<file path="src/rtl/mem_port_arbiter.sv">
// Two-port (fetch/data) arbiter onto a single-outstanding memory port with fixed read latency LAT.
// Optional fetch starvation guard is compiled in when ARB_STARVE_GUARD_EN is defined.
module mem_port_arbiter #(
  parameter int LAT        = 2,
  parameter int STARVE_MAX = 4
) (
  input  logic        clk,
  input  logic        reset,
  input  logic        if_req,
  input  logic [31:0] if_addr,
  output logic [31:0] if_rdata,
  output logic        if_ready,
  input  logic        d_req,
  input  logic        d_we,
  input  logic [31:0] d_addr,
  input  logic [31:0] d_wdata,
  input  logic [2:0]  d_type,
  output logic [31:0] d_rdata,
  output logic        d_ready,
  output logic        mem_en,
  output logic        mem_we,
  output logic [31:0] mem_addr,
  output logic [31:0] mem_wdata,
  output logic [2:0]  mem_type,
  input  logic [31:0] mem_rdata,
  output logic        busy
);

  typedef enum logic [1:0] {IDLE, ISSUE, WAIT, DONE} state_t;

  localparam logic [1:0] WAIT_LAST = 2'(LAT - 1);

  if (LAT < 1 || LAT > 4 || STARVE_MAX < 1) begin : g_param_check
    $error("mem_port_arbiter: LAT must be 1..4 and STARVE_MAX at least 1");
  end

  state_t      state, state_nx;
  logic        any_req;
  logic        pick_data;
  logic        grant_data;
  logic        lat_we;
  logic [31:0] lat_addr;
  logic [31:0] lat_wdata;
  logic [2:0]  lat_type;
  logic [1:0]  wait_cnt;

  assign any_req = if_req | d_req;

`ifdef ARB_STARVE_GUARD_EN
  localparam int SW = $clog2(STARVE_MAX + 1);

  logic [SW-1:0] starve_cnt;
  logic          starve_force;

  assign starve_force = (starve_cnt == SW'(STARVE_MAX)) && if_req && d_req;
  assign pick_data    = d_req && !starve_force;

  // Counts data grants that overtook a waiting fetch; any fetch grant clears it.
  always_ff @(posedge clk or posedge reset) begin
    if (reset) begin
      starve_cnt <= '0;
    end else if (state == IDLE && any_req) begin
      if (!pick_data)
        starve_cnt <= '0;
      else if (if_req && starve_cnt != SW'(STARVE_MAX))
        starve_cnt <= starve_cnt + SW'(1);
    end
  end
`else
  assign pick_data = d_req;
`endif

  always_ff @(posedge clk or posedge reset) begin
    if (reset) state <= IDLE;
    else       state <= state_nx;
  end

  // Requests are sampled only in IDLE; the latched copy drives the whole transaction.
  always_ff @(posedge clk or posedge reset) begin
    if (reset) begin
      grant_data <= 1'b0;
      lat_we     <= 1'b0;
      lat_addr   <= '0;
      lat_wdata  <= '0;
      lat_type   <= '0;
      wait_cnt   <= '0;
      if_rdata   <= '0;
      d_rdata    <= '0;
    end else begin
      if (state == IDLE && any_req) begin
        grant_data <= pick_data;
        lat_we     <= pick_data && d_we;
        lat_addr   <= pick_data ? d_addr : if_addr;
        lat_wdata  <= pick_data ? d_wdata : 32'h0;
        lat_type   <= pick_data ? d_type : 3'b010;
      end
      if (state == WAIT) begin
        if (wait_cnt == WAIT_LAST) begin
          wait_cnt <= '0;
          if (grant_data) d_rdata  <= mem_rdata;
          else            if_rdata <= mem_rdata;
        end else begin
          wait_cnt <= wait_cnt + 2'd1;
        end
      end
    end
  end

  always_comb begin
    state_nx  = state;
    busy      = 1'b0;
    mem_en    = 1'b0;
    mem_we    = 1'b0;
    mem_addr  = '0;
    mem_wdata = '0;
    mem_type  = '0;
    if_ready  = 1'b0;
    d_ready   = 1'b0;
    case (state)
      IDLE: begin
        if (any_req) state_nx = ISSUE;
      end
      ISSUE: begin
        busy      = 1'b1;
        mem_en    = 1'b1;
        mem_we    = lat_we;
        mem_addr  = lat_addr;
        mem_wdata = lat_wdata;
        mem_type  = lat_type;
        state_nx  = lat_we ? DONE : WAIT;
      end
      WAIT: begin
        busy = 1'b1;
        if (wait_cnt == WAIT_LAST) state_nx = DONE;
      end
      DONE: begin
        busy     = 1'b1;
        if_ready = !grant_data;
        d_ready  = grant_data;
        state_nx = IDLE;
      end
      default: state_nx = IDLE;
    endcase
  end

endmodule

</file>
<file path="config.mk">
export PLATFORM = ihp-sg13g2
export DESIGN_NAME = mem_port_arbiter
export DESIGN_NICKNAME = d
export VERILOG_FILES = /design/src/rtl/mem_port_arbiter.sv
export SDC_FILE = /design/constraint.sdc
export NUM_CORES = 1
export LEC_CHECK = 0
export BUFFER_PORTS_ARGS = -buffer_cell sg13g2_buf_2
export CAP_MARGIN = 0
export CELL_PAD_IN_SITES_DETAIL_PLACEMENT = 1
export CELL_PAD_IN_SITES_GLOBAL_PLACEMENT = 2
export CORE_MARGIN = 20
export CORE_UTILIZATION = 30
export CTS_CLUSTER_DIAMETER = 150
export DETAILED_ROUTE_END_ITERATION = 12
export MAX_ROUTING_LAYER = Metal4
export PLACE_DENSITY = 0.84
export SLEW_MARGIN = 20
export SYNTH_ARGS = -nofsm -noshare
export SYNTH_HDL_FRONTEND = slang
export SYNTH_SLANG_ARGS = --single-unit
</file>
<file path="constraint.sdc">
create_clock -name clk -period 2.45 [get_ports clk]
set_input_delay 0.1225 -clock clk [delete_from_list [all_inputs] [get_ports clk]]
set_output_delay 0.1225 -clock clk [all_outputs]
set_load 0.005 [all_outputs]
</file>
# Word level (Yosys, flattened, before mapping)
# Cells that the tools add are included.
# classes
n_bitwise	2
n_eq_ne	6
mux	16
n_addsub	1
reduce_logical	8
# op_table
op	count
32-bit 2-to-1 mux	4
2-bit one-hot mux with 4 select lines	1
1-bit 2-to-1 mux	6
2-bit 2-to-1 mux	3
3-bit 2-to-1 mux	2
3-bit AND reduction	2
2-bit by 1-bit == test with 1-bit output, second input constant	2
2-bit == test, second input constant	2
3-bit OR reduction	1
2-bit by 1-bit adder with 2-bit output, second input constant	1
1-bit logical AND	2
2-bit logical NOT	1
2-bit by 1-bit inequality test with 1-bit output, second input constant	1
2-bit inequality test, second input constant	1
2-bit AND reduction	1
1-bit logical NOT	1
1-bit NOT	1
1-bit bitwise OR	1
# totals
inputBits	136
ff_bits	137
out_inout_bits	136
word_cells	42

# Longest topological paths before layout
# Gate-level depths: netlist (run 1).
# logic_depth
word_depth	3
ltp_mapped	7

# Worst setup path before layout (run 1)
# No wires, ideal clock.
# synth_timing
path_type	reg2reg
start	register state[1]
end	register if_rdata[0]
required_time_ps	2328
stages_incl_launch_ff	6
t_arrival_ps	929
setup_slack_ps	1399
setup_time_ps	122
path_cell_list	dfrbpq_1 > buf_8 > nand2_2 > nor4_2 > buf_8 > mux2_1
# synth_via
elab_chain_cells	2
# synth_rtl
item	line_no	rtl
start: declaration	37	state_t state, state_nx;
start signal: assignment	75	else state <= state_nx;
2-bit == test	97	if (state == WAIT) begin
3-bit AND reduction (no source line)	--	
end signal: assignment	101	else if_rdata <= mem_rdata;
end: declaration	11	output logic [31:0] if_rdata,
# Every way passes these cells.
# A chain may end at the register's enable or synchronous reset.

# Final worst setup path (run 1)
# layout_timing
start	register state[0]
end	output port mem_addr[14]
# layout_via
elab_chain_cells	2
# layout_rtl
item	line_no	rtl
2-bit by 1-bit == test with 1-bit output	119	case (state)
32-bit 2-to-1 mux	119	
end: declaration	22	output logic [31:0] mem_addr,
# Every way passes these cells.

==> results.md, run 1 <==
* Status: finished with violations
* Violated checks: max-fanout violations
* Nets at 1,064
* Avg Cell Area, Syn at 22.15 sq um
* First-pass GRT wire length at 47.66 mm
* DR WL Metal3 at 15.00 mm
* Share of layout cells above drive strength 1 at 34.97%
* CTS tree: done
* Most common cell after layout, fill and taps aside: buf_2
* RSZ-0062 raised after global routing: false
* First DRT Iteration DRCs at 211
* Hpwl dp at 24.21 mm
* Yosys reg bits at 137
* Total Wirelength at 32.68 mm
* Syn Inst Count at 504
* Area of the core at 36,380 sq um
* Vias at 5,137
* Max-Cap Viols at 0
* Synth top area cells: dfrbpq_1 (60%), mux2_1 (21%), and2_1 (5.6%)
* Largest net degree at the start of global routing at 17
* Overall Global Routing Usage at 10.96%
* DR vias/cell at 5.494
* Synth-to-Final Area Change at 46.88%
* Clock skew at 0.005999 ns
* Pre-Repair DR Iteration Count at 4
* Worst setup startpoint: state[0]$_DFFE_PP0P_
* Final GP Congestion at 0.7490
* Crit-path max FO at 8
* Root buffer cell: buf_8
* H-tree depth at 5
* Placed cell area at 13,720 sq um
* Period utilisation layout at 74.10%
* Setup TNS at 0 ns
* HP Start: d_addr[11]
* Hold Crit Class: in2reg
* WS Path Type: reg2out
* DRT antenna net count at 0
* Diode count at 0
* Tap cells at 0
* Non-filler cells, final at 935
* Clock transition at path regs at 0.03 ns
* Final Hold Vio Count at 0
* Clock Path Buffers at 3
* Fin area at 16,400 sq um
* Critical Path End Type: primary output
* Die W at 232.9 um
* Crit path required time at 2.33 ns
* Die Area at 54,250 sq um
* # DRC at 0
* Clock insertion delay at the later pin of the skew report at 0.37 ns
* Worst Max-Slew Pin Slew at 0.5209 ns
* Startpoint Class: flop
* R2r startpoint: state[1]$_DFFE_PP0P_
* Pwr per Cell Area at 624.6 nW/um^2
* Fmax at 550.8 MHz
* Yosys warns at 1
* Peak supply drop at 5271 uV
* I/O pin total at 272
* Fillers at 2,342
* Crit path DAT at 1.69 ns
* Routed len/inst at 34.95 um
* Final setup viols at 0
* Fin crit period at 1.816 ns
* Max-fanout violation count at 1
* Initial antenna violation count at 0
* Number of global-route vias before repair at 5,866
* Post-CTS Setup Bufs at 0
* Area leader, netlist: dfrbpq_1
* Max Used Layer: Metal4
* Synth unique cells at 22
* # rows at 50
* Syn nets at 640
* Yosys top cell area share at 60.11%
* Reg2reg setup slack at 0.71 ns
* Slew Viols, Final at 0
* Metal4 routed WL at 192 um
* Leak at 1318 nW
* Commonest cells after routing, fill and taps aside: buf_2 (274), dfrbpq_1 (137), mux2_1 (128)
* Slew Limit Headroom at 79.23%
* Metal2 Wirelength at 17.49 mm
* Netlist Area Pre-Place at 11,170 sq um
* Starting Density at 30.69%
* TritonCTS Buffers at 49
* Seq/Total Area, Yosys at 60.11%
* Port bufs at 271
* Dpl cells at 808
* Sinks on Clock Net at 137
* Grt ovf at 0
* Die height at 232.9 um
## synthesized netlist by cell type
master and instances:
and3_1 1, a22oi_1 1, buf_1 17, a21o_1 2, inv_1 42, nor4_2 1
dfrbpq_1 137, nand2_1 1, o21ai_1 37, nand2_2 1, buf_4 9, xnor2_1 1
nand3_1 35, nor2b_1 2, and2_1 69, nor3_1 1, nor2_1 4, buf_8 5
mux2_1 128, nand2b_1 3, nand4_1 1, buf_2 6
## state kept, by name, indices dropped and copies added, names as in the netlist
signal	flops
d_rdata	32
if_rdata	32
lat_addr	32
lat_wdata	32
lat_type	3
state	2
wait_cnt	2
grant_data	1
lat_we	1
## critical path: stages, from the launching register on
cell	delay [ns]
dfrbpq_1	0.18
buf_1	0.17
inv_1	0.08
nor2_1	0.27
buf_1	0.18
buf_2	0.13
buf_1	0.13
and2_1	0.11
buf_2	0.08
## power breakdown
part	internal (mW)	switching [mW]
Combinational	1.44	1.12
Sequential	4.51	0.399
Clock	1.94	0.828
## final timing paths
check | end | depth (start not counted)
worst max-delay path | mem_addr[14] | 8
worst min-delay path | lat_addr[11]$_DFFE_PP0P_ | 3
worst max register to register | lat_wdata[7]$_DFFE_PP0P_ | 6
worst min register to register | lat_wdata[1]$_DFFE_PP0P_ | 2
max in group asynchronous | d_rdata[13]$_DFFE_PP0P_ | 6
min in group asynchronous | lat_addr[26]$_DFFE_PP0P_ | 3
## cell type report
cell class / count / area, sq um / share of cell area (%)
Multi-Input combinational cell: 288 / 3799 / 23.17
Clock buffer: 49 / 1504 / 9.171
Clock inverter: 9 / 48.99 / 0.2987
Timing Repair Buffer: 410 / 4106 / 25.04
Sequential cell: 137 / 6711 / 40.92
Inverter: 42 / 230.4 / 1.405
## kinds of logic after synthesis
logic type	after synthesis	synth area share, %
AOI/OAI and AO/OA	40	3.331
and+or+nand+nor	119	9.766
muxes	128	20.80
DFF	137	60.11
buffers and inverters	79	5.866
xor gates and xnor gates	1	0.1300
## through the flow
| step | setup WS (ns) | hold slack [ns] | total power, mW | util [%] |
|---|---|---|---|---|
| after floorplan | 0.9238 | 0.2194 | 6.239 | - |
| after global placement | 0.8511 | 0.2867 | 7.319 | 37.72 |
| after detailed placement | 0.7800 | 0.2884 | 7.386 | 37.72 |
| after CTS | 0.5333 | 0.01014 | 10.26 | 45.08 |
| after global routing | 0.3962 | 0.01036 | 10.73 | 45.08 |
| final | 0.6345 | 0.03138 | 10.24 | 45.08 |
## metal layers
| layer | up-vias | global-route usage, % |
|---|---|---|
| Metal1 | 2655 | - |
| Metal2 | 2446 | 19.63 |
| Metal3 | 36 | 12.75 |
| Metal4 | 0 | 0 |
| Metal5 | - | - |
## what timing repair did
action                    4_1_cts  5_1_grt
gates resized for setup         0        0
hold endpoints to repair      103        0
hold buffers                   69        0
Power figures use the tool's default switching activity.
==> run 2: changes to the inputs <==
Clock period 2.45 ns to 1.6 ns, I/O delays scaled along.
==> run 2 against run 1 <==
- the run still ends with max-fanout violations unresolved
- critical path depth is 1 lower
- count of clock-buffer cells in the layout unchanged
- via count increased by 2.7%
- sequential power grew 53%
- final area up 5.7%
- total power rose by 55%
- combinational power grew 59%
- largest power group unchanged
- first-iteration DRC count increased by 18%
- clock power grew 54%
- register-to-register slack got worse by 0.40 ns
- utilization grew 2.6 points
==> results.md, run 2 (synthesis results as in run 1) <==
* Crit Reg-Reg Endpoint: if_rdata[10]$_DFFE_PP0P_
* Period utilisation layout at 88.92%
* Leak at 1266 nW (-3.9%)
* H-tree depth at 5 (unchanged)
* First DRT Iteration DRCs at 249 (+18%)
* Post-place setup slack at 0.2923 ns (-0.4877 ns)
* Hold Crit Class: in2reg
* Final setup viols at 0 (unchanged)
* Max-Cap Viols at 0 (unchanged)
* Diode count at 0 (unchanged)
* DR WL Metal3 at 14.98 mm (-0.12%)
* Hpwl dp at 24.51 mm (+1.2%)
* Vias at 5,278 (+2.7%)
* Reg2reg setup slack at 0.31 ns (-0.40 ns)
* Tap cells at 0 (unchanged)
* WS Path Type: reg2out
* Crit-path max FO at 8 (unchanged)
* Share of layout cells above drive strength 1 at 34.27% (-0.70 points)
* Pre-Repair DR Iteration Count at 4 (unchanged)
* Hold path endpoint: lat_addr[9]$_DFFE_PP0P_
* HP Start: if_addr[9]
* Sinks on Clock Net at 137 (unchanged)
* Crit path required time at 1.52 ns (-0.81 ns)
* Grt ovf at 0 (unchanged)
* Min-Delay Path Depth at 3 (unchanged)
* Reg2reg path depth at 5 (-1)
* Fmax at 702.9 MHz
* Commonest cells after routing, fill and taps aside: buf_2 (288), dfrbpq_1 (137), mux2_1 (128)
* TritonCTS Buffers at 49 (unchanged)
* Starting Density at 30.69% (unchanged)
* Worst Slack Setup Final at 0.1773 ns (-0.4572 ns)
* I/O pin total at 272 (unchanged)
* Violated checks: max-fanout violations
* Die Area at 54,250 sq um (unchanged)
* Crit path DAT at 1.34 ns (-0.35 ns)
* Die height at 232.9 um (unchanged)
* # DRC at 0 (unchanged)
* Startpoint Class: flop
* Routed len/inst at 33.77 um (-3.4%)
* Final Hold Vio Count at 0 (unchanged)
* Clock Path Buffers at 3 (unchanged)
* Metal4 routed WL at 401 um (+110%)
* Slew Limit Headroom at 88.65% (+9.4 points)
* Max-fanout violation count at 1 (unchanged)
* Status: finished with violations
* First-pass GRT wire length at 48.97 mm (+2.7%)
* Post-CTS Setup Bufs at 0 (unchanged)
* Critical Path End Type: primary output
* Tot Pwr at 15.85 mW (+55%)
* RSZ-0062 raised after global routing: false
* R2r startpoint: state[1]$_DFFE_PP0P_
* Clock insertion delay at the later pin of the skew report at 0.38 ns (about the same)
* Number of global-route vias before repair at 6,045 (+3.1%)
* Slew Viols, Final at 0 (unchanged)
* Overall Global Routing Usage at 11.25% (+0.29 points)
* Most common cell after layout, fill and taps aside: buf_2
* Root buffer cell: buf_8
* Worst Max-Slew Pin Slew at 0.2846 ns (-0.2363 ns)
* DR vias/cell at 5.289 (-3.7%)
* Port bufs at 271 (unchanged)
* Metal2 Wirelength at 18.32 mm (+4.8%)
* Clock skew at 0.01482 ns (+0.008823 ns)
* Largest net degree at the start of global routing at 17 (unchanged)
* Die W at 232.9 um (unchanged)
* Area of the core at 36,380 sq um (unchanged)
* Setup TNS at 0 ns (unchanged)
* CTS tree: done
* Synth-to-Final Area Change at 55.30%
* Peak supply drop at 12,950 uV (+150%)
* Pwr per Cell Area at 914.2 nW/um^2 (+46%)
* Initial antenna violation count at 0 (unchanged)
* Clock transition at path regs at 0.03 ns (about the same)
* DRT antenna net count at 0 (unchanged)
* Fin crit period at 1.423 ns
* Total Wirelength at 33.70 mm (+3.1%)
* WHS at 0.008739 ns (-0.02264 ns)
* Nets at 1,127 (+5.9%)
* Final GP Congestion at 0.7553 (+0.84%)
* # rows at 50 (unchanged)
run 2: cell count changes in the layout (fill, tap and decap cells not counted):
cell | previous run | this run
nor2_1 | 4 | 3
dlygate4sd3_1 | 69 | 119
buf_2 | 274 | 288
buf_1 | 66 | 65
nor2_2 | 0 | 1
run 2: critical path, cell delays in order, from the launching register on:
cell      delay [ns]
dfrbpq_1        0.23
buf_2           0.13
inv_1           0.06
nor2_2          0.10
buf_2           0.14
buf_2           0.13
and2_1          0.12
buf_2           0.08
run 2: per-stage QoR:
| stage | std cells | cell area [sq um] | util [%] |
|---|---|---|---|
| 2_1_floorplan | 504 | 11170 | - |
| 3_3_place_gp | 821 | 13820 | 37.99 |
| 3_5_place_dp | 821 | 13820 | 37.99 |
| 4_1_cts | 998 | 17320 | 47.62 |
| 5_1_grt | 998 | 17340 | 47.67 |
| 6_report | 998 | 17340 | 47.67 |
run 2: power by group:
part           total [mW]  switching (mW)  internal (mW)
Clock                4.26            1.28           2.98
Sequential           7.52           0.610           6.91
Combinational        4.08            1.74           2.34
Total                15.9            3.63           12.2
run 2: cell type report:
cell class | count | area [sq um]
fill | 2342 | 19040
sequential | 137 | 6711
timing repair buffer | 473 | 5042
multi-input combinational | 288 | 3803
clock buffer | 49 | 1504
inverter | 42 | 230.4
clock inverter | 9 | 48.99
run 2: layer usage:
layer / track usage (%) / part of all wire, %
Metal2: 20.42 / 54
Metal3: 12.78 / 44
Metal4: 0.1365 / 1.2
Metal5: - / 0
run 2: worst max-delay path by stage:
stage	startpoint	endpoint	slack, ns	cells after the start
floorplan	reset	d_rdata[0]$_DFFE_PP0P_	0.12	1
global placement	state[1]$_DFFE_PP0P_	if_rdata[13]$_DFFE_PP0P_	0.34	5
detailed placement	state[1]$_DFFE_PP0P_	if_rdata[13]$_DFFE_PP0P_	0.29	5
CTS	state[0]$_DFFE_PP0P_	mem_addr[10]	0.02	7
global route	state[0]$_DFFE_PP0P_	mem_addr[29]	0.05	7
finish	state[0]$_DFFE_PP0P_	mem_type[0]	0.18	7
run 2: what timing repair did:
| item | 4_1_cts | 5_1_grt |
|---|---|---|
| hold buffers | 119 | 0 |
| setup endpoints to repair | 42 | 57 |
| endpoints found under the hold margin | 126 | 0 |
| gates resized for setup | 2 | 10 |
==> run 3: changes to the inputs <==
Settings changed: CORE_MARGIN 20 to 22.
==> run 3 against run 2 <==
- the run still ends with max-fanout violations unresolved
- largest power group unchanged
- clock skew is 0.0014 ns lower
- via count up 1.7%
- count of clock-buffer cells in the layout did not move
- combinational power increased by 1%
- highest routed layer unchanged
- flip-flop and latch count did not move
- utilization rose by 0.13 points
- sequential share of layout area decreased by 0.11 points
- register-to-register slack is essentially flat
- wire length rose by 2.7%
==> results.md, run 3 (synthesis results as in run 1) <==
* Status: finished with violations
* Violated checks: max-fanout violations
* Clock transition at path regs at 0.03 ns (about the same)
* Area of the core at 36,380 sq um (unchanged)
* Reg2reg path depth at 4 (-1)
* First DRT Iteration DRCs at 170 (-32%)
* Die W at 236.9 um (+1.7%)
* Fmax at 696.6 MHz (-0.89%)
* WS Path Type: reg2out
* Total Wirelength at 34.62 mm (+2.7%)
* Largest net degree at the start of global routing at 17 (unchanged)
* Critical Path End Type: primary output
* Share of layout cells above drive strength 1 at 34.47% (+0.20 points)
* Worst Max-Slew Pin Slew at 0.4493 ns (+0.1648 ns)
* Post-CTS Setup Bufs at 0 (unchanged)
* Max-Cap Viols at 0 (unchanged)
* Pre-Repair DR Iteration Count at 4 (unchanged)
* Clock skew at 0.01347 ns (-0.001350 ns)
* First-pass GRT wire length at 50.35 mm (+2.8%)
* Tap cells at 0 (unchanged)
* Cells along the critical path: buf_1 > inv_1 > nor2_2 > buf_2 > buf_2 > and2_1 > buf_2
* Internal power at 12.24 mW (+0.15%)
* Most common cell after layout, fill and taps aside: buf_2
* Area of the multi-input gates at 3803 sq um (unchanged)
* Reg2reg setup slack at 0.30 ns (about the same)
* Root buffer cell: buf_8
* CTS tree: done
* Number of global-route vias before repair at 6,209 (+2.7%)
* DR vias/cell at 5.377 (+1.7%)
* Commonest cells after routing, fill and taps aside: buf_2 (287), dfrbpq_1 (137), mux2_1 (128)
* Reg area at 6711 sq um (unchanged)
* Sequential Power Share at 47.2% (-0.2 points)
* # DRC at 0 (unchanged)
* Startpoint Class: flop
* Combinational Power Share at 26.0% (+0.3 points)
* Worst setup startpoint: state[0]$_DFFE_PP0P_
* Peak supply drop at 10,830 uV (-16%)
* Net Sw Power at 3.659 mW (+0.84%)
* Crit path required time at 1.52 ns (about the same)
* TritonCTS Buffers at 49 (unchanged)
* Fillers at 2,331 (-0.47%)
* CP Capture Point: mem_wdata[15]
* Nets at 1,127 (unchanged)
* Leak at 1265 nW (-0.14%)
* Starting Density at 30.69% (unchanged)
* Final GP Congestion at 0.7468 (-1.1%)
* Hpwl dp at 24.76 mm (+1.0%)
* Grt ovf at 0 (unchanged)
* Slew Viols, Final at 0 (unchanged)
* Sinks on Clock Net at 137 (unchanged)
* Max stage delay on crit path at 0.23 ns (about the same)
* I/O pin total at 272 (unchanged)
* Vias at 5,366 (+1.7%)
* Most common cell on crit path: buf_2
* Final setup viols at 0 (unchanged)
* Pwr per Cell Area at 914.6 nW/um^2 (about the same)
* Port bufs at 271 (unchanged)
* Period utilisation layout at 89.72% (+0.80 points)
* Min-Delay Path Depth at 3 (unchanged)
* Hold Crit Class: in2reg
* DR WL Metal3 at 15.26 mm (+1.9%)
* Final Hold Vio Count at 0 (unchanged)
* Initial antenna violation count at 0 (unchanged)
* Clock Path Buffers at 3 (unchanged)
* H-tree depth at 5 (unchanged)
* Slew Limit Headroom at 82.08% (-6.6 points)
* Crit path DAT at 1.36 ns (+0.02 ns)
* Crit-path max FO at 8 (unchanged)
* Diode count at 0 (unchanged)
* Clock share of power at 26.8% (about the same)
* CP max-delay cell: dfrbpq_1
* R2r startpoint: state[1]$_DFFE_PP0P_
* Die height at 236.9 um (+1.7%)
* Metal2 Wirelength at 19.00 mm (+3.7%)
* Fin crit period at 1.435 ns (+0.01279 ns)
* DRT antenna net count at 0 (unchanged)
* # rows at 50 (unchanged)
* Clock insertion delay at the later pin of the skew report at 0.37 ns (about the same)
* Die Area at 56,130 sq um (+3.5%)
* Crit Reg-Reg Endpoint: if_rdata[1]$_DFFE_PP0P_
* Max-fanout violation count at 1 (unchanged)
* Setup TNS at 0 ns (unchanged)
* Routed len/inst at 34.68 um (+2.7%)
* Overall Global Routing Usage at 11.25% (about the same)
* Sw frac at 23.01% (+0.12 points)
* RSZ-0062 raised after global routing: false
* Metal4 routed WL at 353 um (-12%)
* Synth-to-Final Area Change at 55.72%
* Util after Layout at 47.80% (+0.13 points)
run 3: worst min path at each step:
stage | start | to
5_1_grt | if_addr[28] | lat_addr[28]$_DFFE_PP0P_
6_report | if_addr[16] | lat_addr[16]$_DFFE_PP0P_
3_3_place_gp | d_wdata[30] | lat_wdata[30]$_DFFE_PP0P_
3_5_place_dp | d_type[1] | lat_type[1]$_DFFE_PP0P_
4_1_cts | if_addr[16] | lat_addr[16]$_DFFE_PP0P_
2_1_floorplan | d_type[1] | lat_type[1]$_DFFE_PP0P_
run 3: layout make-up:
| type | count | area share, % |
|---|---|---|
| Sequential cell | 137 | 38.60 |
| Clock buffer | 49 | 8.651 |
| Timing Repair Buffer | 473 | 29.27 |
| Clock inverter | 9 | 0.2817 |
| Multi-Input combinational cell | 288 | 21.87 |
| Inverter | 42 | 1.325 |
run 3: layer usage:
layer   global-route usage, %  up-vias  share of wire (%)
Metal5                      -        -                  0
Metal4                 0.1344        0                1.0
Metal3                  12.72       32                 44
Metal2                  20.48     2547                 55
Metal1                      -     2787                  -
run 3: power by group through the flow:
stage	logic [mW]	registers, mW	clock network (mW)
finish	4.14	7.51	4.26
global route	4.53	7.65	4.48
CTS	4.11	7.51	4.29
detailed placement	3.87	7.51	0
global placement	3.80	7.49	0
floorplan	2.20	7.35	0
run 3: timing repair:
item,in CTS,in global routing
resized for setup,1,8
endpoints found under the hold margin,127,1
setup endpoints to repair,14,55
hold buffers,120,1
gates cloned,0,0
run 3: per-stage QoR:
step / setup slack (ns) / hold slack [ns] / power, mW / std cells / area [sq um]
global placement: 0.3042 / 0.2496 / 11.29 / 819 / 13840
global route: 0.02356 / 0.001791 / 16.67 / 998 / 17390
floorplan: 0.1163 / 0.1769 / 9.554 / 504 / 11170
CTS: 0.02241 / 0.001027 / 15.91 / 997 / 17350
finish: 0.1645 / 0.008071 / 15.90 / 998 / 17390
detailed placement: 0.2904 / 0.2564 / 11.38 / 819 / 13840
run 3: worst max-delay path, delay by kind of cell (launching register included):
kind | cells | cell delay (ns)
buffers and inverters | 5 | 0.56
flip-flops | 1 | 0.23
AND/OR/NAND/NOR | 2 | 0.21
